===== config.mk =====
export PLATFORM = asap7
export DESIGN_NAME = piece_move_ctrl
export DESIGN_NICKNAME = d
export VERILOG_FILES = /design/src/rtl/piece_move_ctrl.sv
export SDC_FILE = /design/constraint.sdc
export NUM_CORES = 1
export LEC_CHECK = 0
export BUFFER_PORTS_ARGS = -buffer_cell BUFx2_ASAP7_75t_R
export CAP_MARGIN = 20
export CELL_PAD_IN_SITES_DETAIL_PLACEMENT = 2
export CELL_PAD_IN_SITES_GLOBAL_PLACEMENT = 2
export CORE_MARGIN = 2
export CORE_UTILIZATION = 33
export CORNER = TC
export CTS_CLUSTER_DIAMETER = 50
export DETAILED_ROUTE_END_ITERATION = 8
export PLACE_DENSITY = 0.8
export SYNTH_ARGS = -nofsm -noshare
export SYNTH_HDL_FRONTEND = slang
export SYNTH_SLANG_ARGS = --single-unit

===== constraint.sdc =====
# times in ps, capacitances in fF
create_clock -name clk -period 260 [get_ports clk]
set_input_delay 13 -clock clk [delete_from_list [all_inputs] [get_ports clk]]
set_output_delay 13 -clock clk [all_outputs]
set_load 2 [all_outputs]

===== src/rtl/piece_move_ctrl.sv =====
// Active-piece move sequencer: arbitrates spawn/gravity/player requests,
// drives a candidate to block_check and commits or locks on the result.
module piece_move_ctrl #(
   parameter int unsigned FIELD_W = 20,
   parameter int unsigned FIELD_H = 20,
   parameter int unsigned SPAWN_X = 8,
   parameter int unsigned SPAWN_Y = 0
) (
   input  logic       clk,
   input  logic       rst_n,
   input  logic       spawn_req,
   input  logic       grav_tick,
   input  logic       move_left,
   input  logic       move_right,
   input  logic       rotate_cw,
   input  logic       soft_drop,
   input  logic       chk_ok,
   output logic [4:0] chk_pos_x,
   output logic [4:0] chk_pos_y,
   output logic [2:0] chk_rotate,
   output logic [4:0] pos_x,
   output logic [4:0] pos_y,
   output logic [2:0] rot,
   output logic       piece_active,
   output logic       busy,
   output logic       lock_pulse,
   output logic       game_over
);

   // Field bounds are enforced by block_check, not here.
   localparam int unsigned unused_dims = FIELD_W + FIELD_H;

   typedef enum logic [2:0] {
      S_EMPTY,
      S_SPAWN,
      S_READY,
      S_CHECK,
      S_OVER
   } state_e;

   state_e     state_q, state_d;
   logic [4:0] cx_q, cx_d, cy_q, cy_d;
   logic [2:0] cr_q, cr_d;
   logic [4:0] px_q, px_d, py_q, py_d;
   logic [2:0] pr_q, pr_d;
   logic       act_q, act_d;
   logic       pend_q, pend_d;
   logic       down_q, down_d;
   logic       lock_q, lock_d;
   logic       over_q, over_d;

   always_ff @(posedge clk or negedge rst_n) begin
      if (!rst_n) begin
         state_q <= S_EMPTY;
         cx_q    <= '0;
         cy_q    <= '0;
         cr_q    <= '0;
         px_q    <= '0;
         py_q    <= '0;
         pr_q    <= '0;
         act_q   <= 1'b0;
         pend_q  <= 1'b0;
         down_q  <= 1'b0;
         lock_q  <= 1'b0;
         over_q  <= 1'b0;
      end else begin
         state_q <= state_d;
         cx_q    <= cx_d;
         cy_q    <= cy_d;
         cr_q    <= cr_d;
         px_q    <= px_d;
         py_q    <= py_d;
         pr_q    <= pr_d;
         act_q   <= act_d;
         pend_q  <= pend_d;
         down_q  <= down_d;
         lock_q  <= lock_d;
         over_q  <= over_d;
      end
   end

   always_comb begin
      state_d = state_q;
      cx_d    = cx_q;
      cy_d    = cy_q;
      cr_d    = cr_q;
      px_d    = px_q;
      py_d    = py_q;
      pr_d    = pr_q;
      act_d   = act_q;
      pend_d  = pend_q;
      down_d  = down_q;
      lock_d  = 1'b0;
      over_d  = over_q;
      unique case (state_q)
         S_EMPTY: begin
            if (spawn_req) begin
               cx_d    = 5'(SPAWN_X);
               cy_d    = 5'(SPAWN_Y);
               cr_d    = 3'd0;
               state_d = S_SPAWN;
            end
         end
         S_SPAWN: begin
            if (grav_tick) pend_d = 1'b1;
            if (chk_ok) begin
               px_d    = cx_q;
               py_d    = cy_q;
               pr_d    = cr_q;
               act_d   = 1'b1;
               state_d = S_READY;
            end else begin
               over_d  = 1'b1;
               state_d = S_OVER;
            end
         end
         S_READY: begin
            if (pend_q || grav_tick) begin
               cx_d    = px_q;
               cy_d    = py_q + 5'd1;
               cr_d    = pr_q;
               down_d  = 1'b1;
               pend_d  = 1'b0;
               state_d = S_CHECK;
            end else if (soft_drop) begin
               cx_d    = px_q;
               cy_d    = py_q + 5'd1;
               cr_d    = pr_q;
               down_d  = 1'b1;
               state_d = S_CHECK;
            end else if (rotate_cw) begin
               cx_d    = px_q;
               cy_d    = py_q;
               cr_d    = {1'b0, pr_q[1:0] + 2'd1};
               down_d  = 1'b0;
               state_d = S_CHECK;
            end else if (move_left && !move_right && px_q != 5'd0) begin
               cx_d    = px_q - 5'd1;
               cy_d    = py_q;
               cr_d    = pr_q;
               down_d  = 1'b0;
               state_d = S_CHECK;
            end else if (move_right && !move_left) begin
               cx_d    = px_q + 5'd1;
               cy_d    = py_q;
               cr_d    = pr_q;
               down_d  = 1'b0;
               state_d = S_CHECK;
            end
         end
         S_CHECK: begin
            if (grav_tick) pend_d = 1'b1;
            state_d = S_READY;
            if (chk_ok) begin
               px_d = cx_q;
               py_d = cy_q;
               pr_d = cr_q;
            end else if (down_q) begin
               // Pending gravity belonged to the piece now being merged.
               lock_d  = 1'b1;
               act_d   = 1'b0;
               pend_d  = 1'b0;
               state_d = S_EMPTY;
            end
         end
         S_OVER: begin
            state_d = S_OVER;
         end
         default: begin
            state_d = S_EMPTY;
         end
      endcase
   end

   assign chk_pos_x    = cx_q;
   assign chk_pos_y    = cy_q;
   assign chk_rotate   = cr_q;
   assign pos_x        = px_q;
   assign pos_y        = py_q;
   assign rot          = pr_q;
   assign piece_active = act_q;
   assign busy         = (state_q == S_CHECK) || (state_q == S_SPAWN);
   assign lock_pulse   = lock_q;
   assign game_over    = over_q;

endmodule


==> reports/metrics.yaml, run 1 <==
status: "finished, violations left"
violations: "negative setup slack"
setup_viol: 13
syn_area_um2: 28.0
path_buf_inv: 1
finalNetCount: 300
cts-root-buf: "BUFx2"
p_sw_share_pct: 41.2
power_density_mw_per_mm2: 24700
grt_pass1_vias: 2141
share_comb_of_total_power_pct: 57.2
hold_slack_ps: 5.15
placed_area_um2: 35.0
detail-route-antenna-nets: 0
worst_ep_required_time_ps: 293
power_mw: 0.887
clk_latency_ps: 52
cts_sinks: 34
io_pins: 39
cp-end-kind: "flop"
globalplace.congestion: 0.560
die_h_um: 13.2
worst_pin_slew_ps: 148
critical_path_peak_fanout: 8
start_util_pct: 34.5
setup-tns-final_ps: -211
rsz0062_at_grt: "yes"
drt_wl_total_um: 675
min_path_type: "in -> reg"
max_clock_freq_ghz: 3.57
synth_area_per_cell_um2: 0.141
path_class: "reg -> reg"
syn-instance-count: 199
multi_input_area_um2: 12.5
clk_pin_slew_ps: 33
period_minus_slack_ps: 280
drv_cap: 0
startpoint: "pos_x[3]"
ys_seq_elements: 34
hpwlAfterDp_um: 539
instances_no_fill: 358
drtPass1Iterations: 2
power_frac_seq_pct: 33.8
regArea_um2: 12.9
fin_skew_ps: 5.51
drc: 0
cp-start-kind: "flop"
dieArea_um2: 175
synth_cell_type_count: 30
cts_tree: "built"
n_antenna_cell: 0
p_int_mw: 0.521
drive_above_1_share_pct: 37.7
netSwitchingPower_mw: 0.366
finalMaxSlewViolations: 0
core_um2: 81.3
track_usage_pct: 4.78
max_stage_delay_ps: 64
min_from: "chk_ok"
numCtsBuffers: 5
place_inst: 345
final_area_um2: 36.0
cts_max_level: 2
fill_cells: 538
max-vdd-ir-drop_mv: 4.41
rows: 33
vias: 2084
yosysWarnings: 1
drt_first_iter_violations: 37
crit_chain: "AND5x1 -> OR3x1 -> OA211x2 -> OR3x2 -> BUFx6f -> OAI22x1"
slew-limit-headroom_pct: 53.7
critPathSlowestCell: "DFFASRHQNx1"
r2r_start: "pos_x[3]"
grt_overflow: 0
crit_family: "simple AND/OR/NAND/NOR gates"
areaGrowthSynthToFinish_pct: 28.3
seq_area_frac_synth_pct: 46.0
grt_pass1_wl_mm: 1.09
vias_per_cell: 5.82
io_buffers: 38
period_share_pct: 108
die_x_um: 13.2
routedWlPerCell_um: 1.89
cp.arrival_ps: 313
p_leak_nw: 24.2
clockBufferDepth: 2
clkPwrFrac_pct: 9.0
hold_viol_final: 0
fin_ws_ps: -19.8
grt_max_degree: 34
per-layer routing:
layer,track usage [%],vias up,wire (um)
M1,-,805,-
M2,10.0,1181,275
M3,10.2,69,343
M4,1.59,29,35
M5,1.33,0,21
M6,0,0,0
M7,0,-,0
worst min-delay path, cell delays in order:
cell and delay (ps):
BUFx2 15, BUFx2 23, AO32x1 25
final timing paths:
| check | endpoint | slack (ps) | cells past startpoint |
|---|---|---|---|
| worst max-delay path | chk_rotate[1] | -20 | 6 |
| worst max register to register | chk_rotate[1] | -20 | 6 |
| max in group asynchronous | pos_y[2] | 172 | 4 |
| min in group asynchronous | pos_y[3] | 9 | 3 |
| worst min-delay path | piece_active | 5 | 3 |
| worst min register to register | chk_rotate[2] | 61 | 1 |
repair_timing:
item,4_1_cts,5_1_grt
setup buffers,0,1
pin swaps,3,1
endpoints found under the hold margin,40,0
resized for setup,0,1
hold buffers,5,0
setup endpoints to repair,13,15
metrics by stage:
stage / util, % / worst slack, ps
after global placement: 43.0 / -17.1
after global routing: 44.2 / -25.6
after floorplan: - / -36.7
after CTS: 44.2 / -18.9
after detailed placement: 43.0 / -21.3
final: 44.2 / -19.8
cells in the mapped netlist, drive strengths merged:
cell | n | share of area, %
XOR2 | 1 | 0.57
TIEHI | 1 | 0.16
OR2 | 2 | 0.62
INV | 41 | 6.4
DFFASRHQN | 34 | 46
BUF | 7 | 3.0
AO32 | 1 | 0.42
AND5 | 1 | 0.42
OR3 | 6 | 1.9
OA211 | 5 | 2.1
OAI22 | 10 | 5.2
OA22 | 2 | 1.0
NAND3 | 1 | 0.57
AO21 | 13 | 4.1
OA21 | 18 | 6.6
AND2 | 4 | 1.2
NAND2 | 23 | 7.2
XNOR2 | 8 | 4.6
OR4 | 4 | 1.5
AND3 | 5 | 1.6
AO22 | 1 | 0.47
AND4 | 1 | 0.36
OAI21 | 2 | 0.83
NOR2 | 4 | 1.5
AOI211 | 1 | 0.62
OR5 | 3 | 1.2
registers in the layout, summed over array words and instances, names as in the netlist:
| name | flops |
|---|---|
| down_q | 1 |
| lock_pulse | 1 |
| chk_pos_x | 5 |
| pend_q | 1 |
| chk_rotate | 3 |
| pos_y | 5 |
| rot | 3 |
| pos_x | 5 |
| piece_active | 1 |
| game_over | 1 |
| state_q | 3 |
| chk_pos_y | 5 |
cells in the final DEF (no fill, tap or decap):
master and n:
AOI211x1 1, AO21x1 13, AO32x1 1, OR4x1 4, OAI22x1 10, XNOR2x2 8, OR5x1 3, OR2x2 2
NAND2x2 1, BUFx3 12, OR3x2 1, AO22x1 1, INVx1 41, NOR2x1 3, BUFx2 50, AND5x1 1
NAND3x1 1, AND3x1 5, OAI21x1 2, AND4x1 1, XOR2x2 1, NOR2x2 1, OR3x1 5, BUFx6f 4
TIEHIx1 34, AND2x2 4, OA21x2 18, OA22x2 2, NAND2x1 22, OA211x2 5, INVx3 1, DFFASRHQNx1 34
cell type report:
class | count | area share (%)
clock buffers | 7 | 1.42
clock inverters | 1 | 0.203
inverters | 41 | 4.99
multi-input cells | 116 | 34.8
flip-flops and latches | 34 | 35.8
well taps | 66 | 5.35
tie cells | 34 | 4.13
repair buffers | 59 | 13.3
power groups by stage:
stage / sequential, mW / clock (mW) / combinational [mW]
after CTS: 0.301 / 0.0818 / 0.514
after detailed placement: 0.304 / 0 / 0.512
after global placement: 0.304 / 0 / 0.505
after global routing: 0.306 / 0.0871 / 0.537
after floorplan: 0.305 / 0 / 0.373
final: 0.300 / 0.0799 / 0.508
cells by family (layout without fill, tap and decap cells):
family	Yosys count	in the layout	synth area share (%)
other	1	34	0.156
xor gates and xnor gates	9	9	5.15
AOI/OAI and AO/OA	53	53	21.3
buffers and inverters	48	108	9.41
and+or+nand+nor	54	54	18.0
DFF	34	34	46.0
Note: power is estimated with default switching activity, not from simulation.
==> run 2: changes to the inputs <==
TNS_END_PERCENT = 5   (was unset)
==> run 2 against run 1 <==
The flow still finishes with violations (negative setup slack). Clock power increased by 7.4%. Cell area increased by 0.36%. Wire length increased by 4.1%. Die area unchanged. Power increased by 1.4%. Non-clock buffer count increased by 1. First-iteration DRC count increased by 57%. Critical endpoint unchanged.
==> reports/metrics.yaml, run 2 (same netlist as run 1, synthesis figures left out) <==
status: "finished, violations left"
violations: "negative setup slack"
rsz0062_at_grt: "yes"
vias_per_cell: 5.82  # about the same
cts_sinks: 34  # unchanged
setup-tns-final_ps: -220  # -9.23 ps
drive_above_1_share_pct: 38.0  # +0.34 points
routedWlPerCell_um: 1.96  # +4.1%
areaGrowthSynthToFinish_pct: 28.8
die_h_um: 13.2  # unchanged
io_buffers: 38  # unchanged
cp-end-kind: "flop"
cts_max_level: 2  # unchanged
clk_latency_ps: 53  # about the same
route.m3.wl_um: 365  # +6.4%
drv_cap: 0  # unchanged
period_minus_slack_ps: 281  # +1.48 ps
grt_pass1_vias: 2086  # -2.6%
crit_chain: "AND5x1 -> OR3x1 -> OA211x2 -> OR3x2 -> BUFx6f -> OAI22x1"
die_x_um: 13.2  # unchanged
numCtsBuffers: 5  # unchanged
max_clock_freq_ghz: 3.56  # -0.53%
finish.utilization_pct: 44.4  # +0.16 points
core_um2: 81.3  # unchanged
wl_m4_um: 41  # +17%
fin_ws_ps: -21.3  # -1.48 ps
max-vdd-ir-drop_mv: 4.66  # +5.7%
drc: 0  # unchanged
max_stage_delay_ps: 67  # +2 ps
finalMaxSlewViolations: 0  # unchanged
period_share_pct: 108  # +0.57 points
hpwlAfterDp_um: 556  # +3.1%
grt_overflow: 0  # unchanged
final_common_cell: "BUFx2"
power_density_mw_per_mm2: 24900  # +1.1%
drtPass1Iterations: 2  # unchanged
cp.arrival_ps: 314  # about the same
instances_no_fill: 358  # unchanged
holdPathStages: 4  # +1
globalplace.congestion: 0.560  # about the same
n_antenna_cell: 0  # unchanged
hold_slack_ps: 4.38  # -0.765 ps
m2_length_um: 268  # -2.5%
drt_first_iter_violations: 58  # +57%
track_usage_pct: 4.95  # +0.17 points
critPathSlowestCell: "DFFASRHQNx1"
setup_viol: 13  # unchanged
clk_pin_slew_ps: 34  # about the same
cts_tree: "built"
critical_path_peak_fanout: 8  # unchanged
clockBufferDepth: 2  # unchanged
fin_skew_ps: 5.52  # +0.00273 ps
worst_pin_slew_ps: 119  # -29.5 ps
worst-path-stages: 6  # unchanged
drt_wl_total_um: 703  # +4.1%
grt_pass1_wl_mm: 1.10  # +0.82%
hold_viol_final: 0  # unchanged
ff2ff_path_depth: 6  # unchanged
path_class: "reg -> reg"
worst_ep_required_time_ps: 292  # about the same
cts-root-buf: "BUFx2"
cp-start-kind: "flop"
pre_cts_ws_ps: -21.2  # +0.123 ps
dieArea_um2: 175  # unchanged
io_pins: 39  # unchanged
grt_max_degree: 27  # -21%
start_util_pct: 34.5  # unchanged
place_inst: 345  # unchanged
finalNetCount: 301  # +0.33%
crit_family: "simple AND/OR/NAND/NOR gates"
vias: 2085  # +0.048%
detail-route-antenna-nets: 0  # unchanged
min_path_type: "in -> reg"
path_buf_inv: 1  # unchanged
rows: 33  # unchanged
p_leak_nw: 24.4  # +1.0%
layout_common_cells: "BUFx2 (48), INVx1 (40), DFFASRHQNx1 (34), TIEHIx1 (34), NAND2x1 (22)"
slew-limit-headroom_pct: 62.9  # +9.2 points
## run 2: worst min-delay path: cells and delay by family
kind	cells	cell delay, ps
buffers and inverters	3	43
AND/OR/NAND/NOR	1	20
## run 2: layout make-up
class	count	area [um2]
flip-flops and latches	34	12.9
tie cells	34	1.49
repair buffers	60	4.86
inverters	41	1.81
well taps	66	1.92
clock inverters	1	0.0729
clock buffers	6	0.539
multi-input cells	116	12.5
fillers	572	45.2
## run 2: per-layer routing
metal,GRT usage (%),part of all wire (%)
M6,0,0
M3,10.5,52
M7,0,0
M2,9.84,38
M4,1.68,5.8
M5,1.99,3.8
## run 2: metrics by stage
stage | cell area, um2 | total power, mW
6_report | 36.1 | 0.900
5_1_grt | 36.1 | 0.940
4_1_cts | 36.0 | 0.907
3_5_place_dp | 35.0 | 0.819
3_3_place_gp | 35.0 | 0.809
2_1_floorplan | 29.5 | 0.678
## run 2: power breakdown
part	internal (mW)	switching (mW)	leakage [nW]
combinational	0.257	0.257	17.8
clock	0.0340	0.0518	0.657
sequential	0.238	0.0616	5.90
total	0.530	0.370	24.4
## run 2: path summary, 6_finish.rpt
path / start / endpoint / slack, ps
min in group asynchronous: rst_n / chk_pos_y[2] / 5
hold / removal: chk_ok / lock_pulse / 4
max in group asynchronous: rst_n / chk_pos_y[4] / 177
setup reg to reg: pos_x[0] / chk_rotate[1] / -21
hold reg to reg: chk_rotate[2] / chk_rotate[2] / 62
setup / recovery: pos_x[0] / chk_rotate[1] / -21
## run 2: repair_timing
item                                   CTS  global route
setup buffers                            1             0
setup endpoints to repair               15            15
hold buffers                             5             0
pin swaps                                3             1
resized for setup                        0             2
gates cloned                             0             0
endpoints found under the hold margin   40             0
==> run 3: changes to the inputs <==
ABC_AREA = 1   (was unset)
PLACE_DENSITY = 0.81   (was 0.8)
==> run 3 against run 2 <==
The flow still finishes with violations (negative setup slack). Power barely moved. Maximum frequency rose by 5.6%. Clock skew up 1.1 ps. Via count up 4.9%. Critical path depth rose by 3. Cell area rose by 6.3%. Sequential power fell by 18%. Combinational power rose by 5.8%. Critical path type unchanged. Largest cell class is now multi-input gates.
==> reports/metrics.yaml, run 3 <==
status: "finished, violations left"
violations: "negative setup slack"
start_util_pct: 33.9  # -0.62 points
max-vdd-ir-drop_mv: 4.44  # -4.8%
globalplace.congestion: 0.552  # -1.3%
cts_tree: "built"
die_x_um: 13.4  # +1.0%
fin_skew_ps: 6.66  # +1.14 ps
setup_viol: 8  # -5
numCtsBuffers: 5  # unchanged
io_buffers: 38  # unchanged
cp.arrival_ps: 303  # -10 ps
track_usage_pct: 5.07  # +0.12 points
period_minus_slack_ps: 266  # -14.9 ps
hpwlAfterDp_um: 571  # +2.7%
min_path_type: "in -> async"
grt_use_m4_pct: 2.11  # +0.43 points
crit_family: "simple AND/OR/NAND/NOR gates"
path_common_cell: "NAND2x1"
vias: 2188  # +4.9%
power_frac_seq_pct: 27.4  # -5.9 points
rsz0062_at_grt: "yes"
yosys-top-cells-area: "DFFASRHQNx1 (45%), AO21x1 (8.2%), INVx1 (6.8%)"
period_share_pct: 102  # -5.7 points
grt_overflow: 0  # unchanged
max_clock_freq_ghz: 3.75  # +5.6%
cts_sinks: 34  # unchanged
p_int_mw: 0.512  # -3.4%
finalMaxSlewViolations: 0  # unchanged
synth_top_area_share_pct: 44.6  # -1.3 points
fill_cells: 596  # +4.2%
synthArstFlopShare_pct: 100  # unchanged
io_pins: 39  # unchanged
grt_max_degree: 25  # -7.4%
die_h_um: 13.4  # +1.0%
drv_cap: 0  # unchanged
use_m2_pct: 10.7  # +0.88 points
syn-instance-count: 220  # +11%
grt_pass1_vias: 2342  # +12%
path_buf_inv: 2  # +1
synth.largest_area_cell: "DFFASRHQNx1"
hold_viol_final: 0  # unchanged
n_antenna_cell: 0  # unchanged
synth_area_per_cell_um2: 0.131  # -6.9%
clk_latency_ps: 54  # about the same
final_common_cell: "BUFx2"
synth_cell_type_count: 26  # -13%
drive_above_1_share_pct: 36.2  # -1.8 points
cts-root-buf: "BUFx2"
drc: 0  # unchanged
drt_first_iter_violations: 44  # -24%
path_class: "reg -> reg"
worst_pin_slew_ps: 114  # -5.18 ps
clockBufferDepth: 2  # unchanged
areaGrowthSynthToFinish_pct: 32.9
cts_max_level: 2  # unchanged
p_sw_share_pct: 43.1  # +2.0 points
synth-main-ff-cell: "DFFASRHQNx1"
critPathSlowestCell: "DFFASRHQNx1"
ys_seq_elements: 34  # unchanged
power_density_mw_per_mm2: 23500  # -5.9%
grt_pass1_wl_mm: 1.18  # +7.5%
detail-route-antenna-nets: 0  # unchanged
yosysWarnings: 1  # unchanged
fin_ws_ps: -6.34  # +14.9 ps
drtPass1Iterations: 3  # +1
clkPwrFrac_pct: 12.1  # +2.6 points
share_comb_of_total_power_pct: 60.5  # +3.4 points
crit_chain: "NAND2x2 -> BUFx6f -> NOR2x2 -> OR3x1 -> INVx1 -> NAND2x1 -> NAND2x1 -> AND3x1 -> AO21x1"
cp-start-kind: "flop"
busiest_layer: "M2"
hold_slack_ps: 2.66  # -1.72 ps
netSwitchingPower_mw: 0.388  # +4.8%
slew-limit-headroom_pct: 64.5  # +1.6 points
dieArea_um2: 178  # +2.1%
synthTopCellsByCount: "INVx1 (45), DFFASRHQNx1 (34), AO21x1 (27)"
clk_pin_slew_ps: 31  # -2 ps
drt_wl_total_um: 711  # +1.1%
cp-end-kind: "flop"
finish.utilization_pct: 45.0  # +0.61 points
layout_common_cells: "BUFx2 (47), INVx1 (45), DFFASRHQNx1 (34), TIEHIx1 (34), AO21x1 (27)"
synth.most_common_cell: "INVx1"
finalNetCount: 334  # +11%
seq_area_frac_synth_pct: 44.6  # -1.3 points
rows: 34  # +3.0%
routedWlPerCell_um: 1.80  # -8.1%
critical_path_peak_fanout: 3  # -5
max_stage_delay_ps: 74  # +8 ps
core_um2: 85.3  # +4.9%
use_m3_pct: 10.5  # -0.044 points
syn_area_um2: 28.9  # +3.0%
worst_ep_required_time_ps: 297  # +5 ps
p_leak_nw: 30.4  # +24%
vias_per_cell: 5.55  # -4.6%
## run 3: changes by cell type in the layout (fill, tap and decap cells not counted), sizes merged, moves of 13 or more
cell	delta
NOR2	+18
OA21	-15
AO21	+14
OAI21	+14
INV	+13
NAND2	-13
## run 3: area by class of cell
cell class                 count  area [um2]  area share, %
tap                           68        1.98           5.17
multi-input combinational    127        13.0           34.0
tie                           34        1.49           3.88
sequential                    34        12.9           33.6
clock buffer                   7       0.773           2.01
inverter                      54        2.58           6.72
clock inverter                 1      0.0729          0.190
timing repair buffer          69        5.54           14.4
## run 3: per-stage QoR
| step | instances | power (mW) | TNS (ps) | cell area (um2) | worst slack, ps |
|---|---|---|---|---|---|
| after floorplan | 253 | 0.623 | -94.5 | 30.3 | -18.3 |
| after global placement | 380 | 0.788 | -8.88 | 36.9 | -5.68 |
| after detailed placement | 380 | 0.797 | -30.8 | 36.9 | -6.26 |
| after CTS | 393 | 0.911 | -46.9 | 38.3 | -9.93 |
| after global routing | 394 | 0.943 | -144 | 38.4 | -18.4 |
| final | 394 | 0.900 | -23.7 | 38.4 | -6.34 |
## run 3: cell families (layout without fill, tap and decap cells)
group	after synthesis	count (layout)	share of synthesized area, %
compound gates	57	57	20.6
xor+xnor	6	6	3.33
other cells	1	34	0.152
simple gates	63	63	20.6
fa+ha+maj	1	1	0.455
flops	34	34	44.6
buf+inv	58	131	10.2
## run 3: path summary, 6_finish.rpt
path | slack (ps) | to | startpoint | cells past startpoint
worst max-delay path | -6 | chk_pos_y[3] | pend_q | 9
worst min-delay path | 3 | game_over | rst_n | 3
worst max register to register | -6 | chk_pos_y[3] | pend_q | 9
worst min register to register | 56 | chk_pos_x[2] | chk_pos_x[2] | 1
max in group asynchronous | 178 | state_q[1] | rst_n | 4
min in group clk | 12 | chk_pos_x[3] | rotate_cw | 5
## run 3: power groups by stage
stage | Combinational, mW | Sequential, mW | Clock [mW]
after floorplan | 0.366 | 0.257 | 0
after global placement | 0.538 | 0.250 | 0
final | 0.544 | 0.247 | 0.109
after detailed placement | 0.545 | 0.252 | 0
after CTS | 0.553 | 0.247 | 0.111
after global routing | 0.576 | 0.250 | 0.117
## run 3: worst min-delay path, delay by kind of cell
family,cells,cell delay (ps)
buffers and inverters,3,77
## run 3: routing by layer
layer	vias to the layer above	wire length, um
M1	858	-
M2	1216	284
M3	87	350
M4	27	57
M5	0	18
M6	0	0
M7	-	0
## run 3: what timing repair did
item	in CTS	in global routing
hold buffers	4	0
pin swaps	6	10
setup buffers	1	1
resized for setup	2	0
endpoints found under the hold margin	36	0
endpoints found under the setup margin	9	14
